**src/rtl/dram_arbiter_if.sv**
```systemverilog
// Port bundle between the data-RAM arbiter, its two requesters and the RAM itself.
// The arbiter connects through the slave modport; the environment connects through master.
interface dram_arbiter_if #(
  parameter int BURST_W = 4
) ();
  logic               m0_req;
  logic               m0_we;
  logic [31:0]        m0_addr;
  logic [3:0]         m0_sel;
  logic [31:0]        m0_wdata;
  logic [31:0]        m0_rdata;
  logic               m0_ack;
  logic               stall_req;

  logic               m1_req;
  logic               m1_we;
  logic [31:0]        m1_addr;
  logic [BURST_W-1:0] m1_len;
  logic [31:0]        m1_wdata;
  logic               m1_wnext;
  logic [31:0]        m1_rdata;
  logic               m1_rvalid;
  logic               m1_done;

  logic               ram_ce;
  logic               ram_we;
  logic [31:0]        ram_addr;
  logic [3:0]         ram_sel;
  logic [31:0]        ram_wdata;
  logic [31:0]        ram_rdata;

  modport slave (
    input  m0_req, m0_we, m0_addr, m0_sel, m0_wdata,
    output m0_rdata, m0_ack, stall_req,
    input  m1_req, m1_we, m1_addr, m1_len, m1_wdata,
    output m1_wnext, m1_rdata, m1_rvalid, m1_done,
    output ram_ce, ram_we, ram_addr, ram_sel, ram_wdata,
    input  ram_rdata
  );

  modport master (
    output m0_req, m0_we, m0_addr, m0_sel, m0_wdata,
    input  m0_rdata, m0_ack, stall_req,
    output m1_req, m1_we, m1_addr, m1_len, m1_wdata,
    input  m1_wnext, m1_rdata, m1_rvalid, m1_done,
    input  ram_ce, ram_we, ram_addr, ram_sel, ram_wdata,
    output ram_rdata
  );
endinterface

```
**src/rtl/dram_arbiter.sv**
```systemverilog
// Two-port arbiter for the single-ported data RAM: zero-latency single accesses for the
// MEM stage (port 0) and non-preemptible word bursts for the DMA/loader engine (port 1).
module dram_arbiter #(
  parameter int BURST_W = 4
) (
  input  logic           clk,
  input  logic           rst_n,
  dram_arbiter_if.slave  bus
);

  localparam logic [0:0] ST_IDLE  = 1'b0;
  localparam logic [0:0] ST_BURST = 1'b1;

  logic [0:0]         state_r;
  logic               last_grant_r;
  logic [BURST_W-1:0] cnt_r;
  logic [BURST_W-1:0] len_r;
  logic [31:0]        base_r;
  logic               dir_r;

  logic               grant_m0_s;
  logic               grant_m1_s;
  logic               last_beat_s;
  logic [31:0]        offset_s;

  // Round-robin grant in IDLE; held off while reset is asserted so nothing reaches the RAM.
  always_comb begin
    grant_m0_s  = 1'b0;
    grant_m1_s  = 1'b0;
    if (rst_n && (state_r == ST_IDLE)) begin
      grant_m0_s = bus.m0_req && (!bus.m1_req || last_grant_r);
      grant_m1_s = bus.m1_req && (!bus.m0_req || !last_grant_r);
    end else begin
      grant_m0_s = 1'b0;
      grant_m1_s = 1'b0;
    end
    last_beat_s = (cnt_r == len_r);
    offset_s    = {{(30-BURST_W){1'b0}}, cnt_r, 2'b00};
  end

  // RAM bus and port output steering; exactly one owner of ram_* per cycle.
  always_comb begin
    bus.ram_ce    = 1'b0;
    bus.ram_we    = 1'b0;
    bus.ram_addr  = 32'h0000_0000;
    bus.ram_sel   = 4'h0;
    bus.ram_wdata = 32'h0000_0000;
    bus.m0_rdata  = 32'h0000_0000;
    bus.m0_ack    = 1'b0;
    bus.m1_wnext  = 1'b0;
    bus.m1_rdata  = 32'h0000_0000;
    bus.m1_rvalid = 1'b0;
    bus.m1_done   = 1'b0;
    if (state_r == ST_BURST) begin
      bus.ram_ce   = 1'b1;
      bus.ram_we   = dir_r;
      bus.ram_sel  = 4'hF;
      bus.ram_addr = base_r + offset_s;
      bus.m1_done  = last_beat_s;
      if (dir_r) begin
        bus.ram_wdata = bus.m1_wdata;
        bus.m1_wnext  = 1'b1;
      end else begin
        bus.m1_rdata  = bus.ram_rdata;
        bus.m1_rvalid = 1'b1;
      end
    end else if (grant_m0_s) begin
      bus.ram_ce    = 1'b1;
      bus.ram_we    = bus.m0_we;
      bus.ram_addr  = bus.m0_addr;
      bus.ram_sel   = bus.m0_sel;
      bus.ram_wdata = bus.m0_wdata;
      bus.m0_rdata  = bus.ram_rdata;
      bus.m0_ack    = 1'b1;
    end else begin
      bus.ram_ce    = 1'b0;
    end
    bus.stall_req = bus.m0_req && !bus.m0_ack;
  end

  // Sequencer state: grant history, burst acceptance and beat counting.
  always_ff @(posedge clk or negedge rst_n) begin
    if (!rst_n) begin
      state_r      <= ST_IDLE;
      last_grant_r <= 1'b1;
      cnt_r        <= '0;
      len_r        <= '0;
      base_r       <= 32'h0000_0000;
      dir_r        <= 1'b0;
    end else begin
      case (state_r)
        ST_IDLE: begin
          if (grant_m0_s) begin
            last_grant_r <= 1'b0;
          end else if (grant_m1_s) begin
            base_r       <= {bus.m1_addr[31:2], 2'b00};
            len_r        <= bus.m1_len;
            dir_r        <= bus.m1_we;
            cnt_r        <= '0;
            last_grant_r <= 1'b1;
            state_r      <= ST_BURST;
          end else begin
            state_r      <= ST_IDLE;
          end
        end
        ST_BURST: begin
          if (last_beat_s) begin
            state_r <= ST_IDLE;
          end else begin
            cnt_r   <= cnt_r + {{(BURST_W-1){1'b0}}, 1'b1};
          end
        end
        default: begin
          state_r <= ST_IDLE;
        end
      endcase
    end
  end

endmodule

```
**src/flat_wrapper.sv**
```systemverilog
// flat-port wrapper written by rule: the top's interface ports become plain ports
module dram_arbiter_flat 
#(
  parameter int BURST_W = 4
)
  (clk, rst_n, bus_m0_req, bus_m0_we, bus_m0_addr, bus_m0_sel, bus_m0_wdata, bus_m0_rdata, bus_m0_ack, bus_stall_req, bus_m1_req, bus_m1_we, bus_m1_addr, bus_m1_len, bus_m1_wdata, bus_m1_wnext, bus_m1_rdata, bus_m1_rvalid, bus_m1_done, bus_ram_ce, bus_ram_we, bus_ram_addr, bus_ram_sel, bus_ram_wdata, bus_ram_rdata);
  dram_arbiter_if #(.BURST_W(BURST_W)) bus_i ();
  input  logic clk;
  input  logic rst_n;
  input wire logic [$bits(bus_i.m0_req)-1:0] bus_m0_req;
  input wire logic [$bits(bus_i.m0_we)-1:0] bus_m0_we;
  input wire logic [$bits(bus_i.m0_addr)-1:0] bus_m0_addr;
  input wire logic [$bits(bus_i.m0_sel)-1:0] bus_m0_sel;
  input wire logic [$bits(bus_i.m0_wdata)-1:0] bus_m0_wdata;
  output wire logic [$bits(bus_i.m0_rdata)-1:0] bus_m0_rdata;
  output wire logic [$bits(bus_i.m0_ack)-1:0] bus_m0_ack;
  output wire logic [$bits(bus_i.stall_req)-1:0] bus_stall_req;
  input wire logic [$bits(bus_i.m1_req)-1:0] bus_m1_req;
  input wire logic [$bits(bus_i.m1_we)-1:0] bus_m1_we;
  input wire logic [$bits(bus_i.m1_addr)-1:0] bus_m1_addr;
  input wire logic [$bits(bus_i.m1_len)-1:0] bus_m1_len;
  input wire logic [$bits(bus_i.m1_wdata)-1:0] bus_m1_wdata;
  output wire logic [$bits(bus_i.m1_wnext)-1:0] bus_m1_wnext;
  output wire logic [$bits(bus_i.m1_rdata)-1:0] bus_m1_rdata;
  output wire logic [$bits(bus_i.m1_rvalid)-1:0] bus_m1_rvalid;
  output wire logic [$bits(bus_i.m1_done)-1:0] bus_m1_done;
  output wire logic [$bits(bus_i.ram_ce)-1:0] bus_ram_ce;
  output wire logic [$bits(bus_i.ram_we)-1:0] bus_ram_we;
  output wire logic [$bits(bus_i.ram_addr)-1:0] bus_ram_addr;
  output wire logic [$bits(bus_i.ram_sel)-1:0] bus_ram_sel;
  output wire logic [$bits(bus_i.ram_wdata)-1:0] bus_ram_wdata;
  input wire logic [$bits(bus_i.ram_rdata)-1:0] bus_ram_rdata;
  assign bus_i.m0_req = bus_m0_req;
  assign bus_i.m0_we = bus_m0_we;
  assign bus_i.m0_addr = bus_m0_addr;
  assign bus_i.m0_sel = bus_m0_sel;
  assign bus_i.m0_wdata = bus_m0_wdata;
  assign bus_m0_rdata = bus_i.m0_rdata;
  assign bus_m0_ack = bus_i.m0_ack;
  assign bus_stall_req = bus_i.stall_req;
  assign bus_i.m1_req = bus_m1_req;
  assign bus_i.m1_we = bus_m1_we;
  assign bus_i.m1_addr = bus_m1_addr;
  assign bus_i.m1_len = bus_m1_len;
  assign bus_i.m1_wdata = bus_m1_wdata;
  assign bus_m1_wnext = bus_i.m1_wnext;
  assign bus_m1_rdata = bus_i.m1_rdata;
  assign bus_m1_rvalid = bus_i.m1_rvalid;
  assign bus_m1_done = bus_i.m1_done;
  assign bus_ram_ce = bus_i.ram_ce;
  assign bus_ram_we = bus_i.ram_we;
  assign bus_ram_addr = bus_i.ram_addr;
  assign bus_ram_sel = bus_i.ram_sel;
  assign bus_ram_wdata = bus_i.ram_wdata;
  assign bus_i.ram_rdata = bus_ram_rdata;
  dram_arbiter #(.BURST_W(BURST_W)) u_core (.clk(clk), .rst_n(rst_n), .bus(bus_i));
endmodule
```
**config.mk**
```make
export PLATFORM = ihp-sg13g2
export DESIGN_NAME = dram_arbiter_flat
export DESIGN_NICKNAME = d
export VERILOG_FILES = /design/src/rtl/dram_arbiter_if.sv /design/src/rtl/dram_arbiter.sv /design/src/flat_wrapper.sv
export SDC_FILE = /design/constraint.sdc
export NUM_CORES = 1
export LEC_CHECK = 0
export CORE_AREA = 18 18 132 113
export CTS_CLUSTER_DIAMETER = 100
export CTS_CLUSTER_SIZE = 8
export DETAILED_ROUTE_END_ITERATION = 7
export DIE_AREA = 0 0 150 131
export DONT_BUFFER_PORTS = 1
export PLACE_DENSITY = 0.9
export REMOVE_ABC_BUFFERS = 1
export SLEW_MARGIN = 25
export SYNTH_ARGS = -nofsm -noshare
export SYNTH_HDL_FRONTEND = slang
export SYNTH_SLANG_ARGS = --single-unit
```
**constraint.sdc**
```tcl
create_clock -name clk -period 4.31 [get_ports clk]
set_clock_uncertainty 0.2 [all_clocks]
set_input_delay 0.862 -clock clk [delete_from_list [all_inputs] [get_ports clk]]
set_output_delay 0.862 -clock clk [all_outputs]
set_load 0.01 [all_outputs]
```
==> results.py <==
metrics = {
    "sta": {
        "clock.fmax_mhz": 317,
        "hold_viol": 0,
        "drv_slew": 0,
        "finalCritPeriodShare": 0.733,
        "worstMarginPinSlew_ns": 0.343,
        "fin_setup_tns_ns": 0,
        "min_period_ns": 3.16,
        "setup_viol": 0,
        "rsz0062_at_grt": "no",
        "slew-limit-headroom": 0.863,
        "drv_fanout": 0,
        "whs_ns": 0.132,
    },
    "logic_synthesis": {
        "syn_inst": 511,
        "ys_warn_count": 1,
        "syn_area_mm2": 0.00661,
        "yosysUniqueCellTypes": 29,
        "avgSynthCellArea_um2": 12.9,
        "ys_ff_latch": 41,
        "ys_seq_area_frac": 0.304,
        "ys.flop_type": "dfrbpq_1",
    },
    "placement": {
        "place.gp.congestion": 0.633,
        "port_buffers": 0,
        "dpl.hpwl_mm": 18.0,
        "dpl-instance-area_mm2": 0.00654,
    },
    "worst_setup_path": {
        "endpoint_kind": "primary output",
        "critPathLaunch": "rst_n",
        "crit_chain": "nor2b_1 -> nand2_1 -> a21oi_1 -> buf_1 -> buf_1 -> buf_1 -> and2_1",
        "r2r_start": "u_core.state_r",
        "path_common_cell": "buf_1",
        "arrival_ns": 2.10,
        "critical_path_required_ns": 3.25,
        "cp_max_fo": 42,
        "crit_path_top_delay_cell": "a21oi_1",
        "critPathMaxStageDelay_ns": 0.28,
        "crit_path_start_kind": "input port",
        "path_class": "input port to primary output",
    },
    "pwr": {
        "cellLeakagePower_nw": 262,
        "total_power_mw": 2.19,
        "ir_drop_v": 0.00378,
        "power_density_mw_per_mm2": 327,
    },
    "grt": {
        "grt_pass1_vias": 3553,
        "grt_pass1_wl_mm": 29.2,
        "grt_max_degree": 43,
        "grt_overflow_total": 0,
        "antenna_found_initial": 0,
        "grt_use_total": 0.133,
    },
    "die": {
        "die_area_mm2": 0.0197,
        "ios": 313,
        "die_width_um": 150,
        "design.core.area_mm2": 0.0103,
        "tap_cells": 0,
        "die_h_um": 131,
        "fp-row-count": 24,
        "initial_core_util": 0.640,
    },
    "layout": {
        "layout_commonest_cell": "and2_1",
        "finalNetCount": 694,
        "n_antenna_cell": 0,
        "finish.instance_area_mm2": 0.00671,
        "fin_util": 0.650,
        "areaGrowthSynthToFinish_pct": 1.56,
        "most-common-layout-cells": "91 x and2_1, 54 x a22oi_1, 49 x inv_1, 49 x buf_1, 46 x nand3_1",
        "drive_gt1_frac": 0.0210,
        "fillers": 518,
    },
    "clock_tree": {
        "cts_hold_buf": 0,
        "cts.htree.levels": 3,
        "cts_resized": 0,
        "cts_made_buffers": 9,
        "cts_setup_buffers": 0,
        "cts_tree": "built",
        "root_buffer": "buf_4",
        "path_clk_slew_ns": 0.04,
        "clock_sinks": 41,
        "cts_max_path_buffers": 2,
        "worst_skew_pair.late_latency_ns": 0.23,
    },
    "worst_hold_path": {
        "hp-class": "flop to flop",
        "min_from": "u_core.last_grant_r",
    },
    "detailed_routing": {
        "drt_iter0_markers": 371,
        "ant_nets": 0,
        "wl_mm": 21.0,
        "wl_per_cell_um": 39.9,
        "vias": 3886,
        "drc": 0,
        "first_pass_iters": 4,
        "routed_via_density": 7.40,
    },
    "run": {
        "maxCapViolations": 0,
    },
    "run_status": {
        "status": "complete, no violations",
    },
}
-- worst max-delay path, delay by kind of cell --
| family | cells | cell delay (ns) |
|---|---|---|
| buf+inv | 3 | 0.57 |
| simple gates | 3 | 0.36 |
| compound gates | 1 | 0.28 |
-- worst paths after layout --
| path | end | slack (ns) | cells past startpoint |
|---|---|---|---|
| max | bus_m0_rdata[7] | 1.15 | 7 |
| max in group asynchronous | u_core.base_r[16] | 3.33 | 0 |
| min reg2reg | u_core.last_grant_r | 0.13 | 1 |
| max reg2reg | u_core.base_r[5] | 2.72 | 5 |
| min | u_core.last_grant_r | 0.13 | 1 |
| min in group asynchronous | u_core.base_r[13] | 0.53 | 0 |
-- logic make-up after synthesis --
logic type | Yosys count | share of synthesized area
muxes | 31 | 0.0854
DFF | 41 | 0.304
buffers and inverters | 93 | 0.0983
AOI/OAI and AO/OA | 103 | 0.161
and+or+nand+nor | 230 | 0.322
xor gates and xnor gates | 13 | 0.0286
-- report_power, final --
part / total, mW / internal, mW / switching, mW
Clock: 0.175 / 0.0817 / 0.0932
Combinational: 1.11 / 0.414 / 0.701
Sequential: 0.905 / 0.771 / 0.134
-- state kept, by name (all words and copies together) (netlist names) --
signal               count
u_core.dir_r             1
u_core.cnt_r             4
u_core.last_grant_r      1
u_core.state_r           1
u_core.len_r             4
u_core.base_r           30
-- cell usage after synthesis (4+ instances only) --
cell type | count | area share
nand4_1 | 14 | 0.023
buf_1 | 37 | 0.041
mux2_1 | 30 | 0.082
nor3_1 | 6 | 0.0082
or4_1 | 9 | 0.020
nand2_1 | 27 | 0.030
nor2b_1 | 4 | 0.0055
nand3_1 | 46 | 0.063
buf_2 | 11 | 0.015
nand2b_1 | 7 | 0.0096
a22oi_1 | 54 | 0.089
inv_1 | 42 | 0.035
nor2_1 | 16 | 0.018
o21ai_1 | 33 | 0.045
and2_1 | 91 | 0.12
a21oi_1 | 6 | 0.0082
dfrbpq_1 | 41 | 0.30
and4_1 | 4 | 0.0088
a21o_1 | 10 | 0.019
xnor2_1 | 9 | 0.020
xor2_1 | 4 | 0.0088
-- stage by stage --
stage / worst slack [ns] / std cells
4_1_cts: 1.14 / 525
3_5_place_dp: 1.15 / 509
3_3_place_gp: 1.19 / 509
2_1_floorplan: -0.150 / 460
5_1_grt: 0.963 / 525
6_report: 1.15 / 525
-- area by class of cell --
| class | count | area [um2] | share of cell area |
|---|---|---|---|
| Clock buffer | 9 | 131 | 0.0195 |
| Clock inverter | 7 | 38.1 | 0.00568 |
| Inverter | 42 | 229 | 0.0341 |
| Multi-Input combinational cell | 377 | 3950 | 0.589 |
| Sequential cell | 41 | 2010 | 0.299 |
| Timing Repair Buffer | 49 | 356 | 0.0530 |
-- metal layers --
layer	part of all wire	routed length [um]	GRT usage	up-vias
Metal1	-	-	-	1815
Metal2	0.47	9960	0.343	1851
Metal3	0.46	9590	0.201	218
Metal4	0.067	1410	0.00273	2
Metal5	0.00029	6	0	-
(Power assumes the default switching activity.)
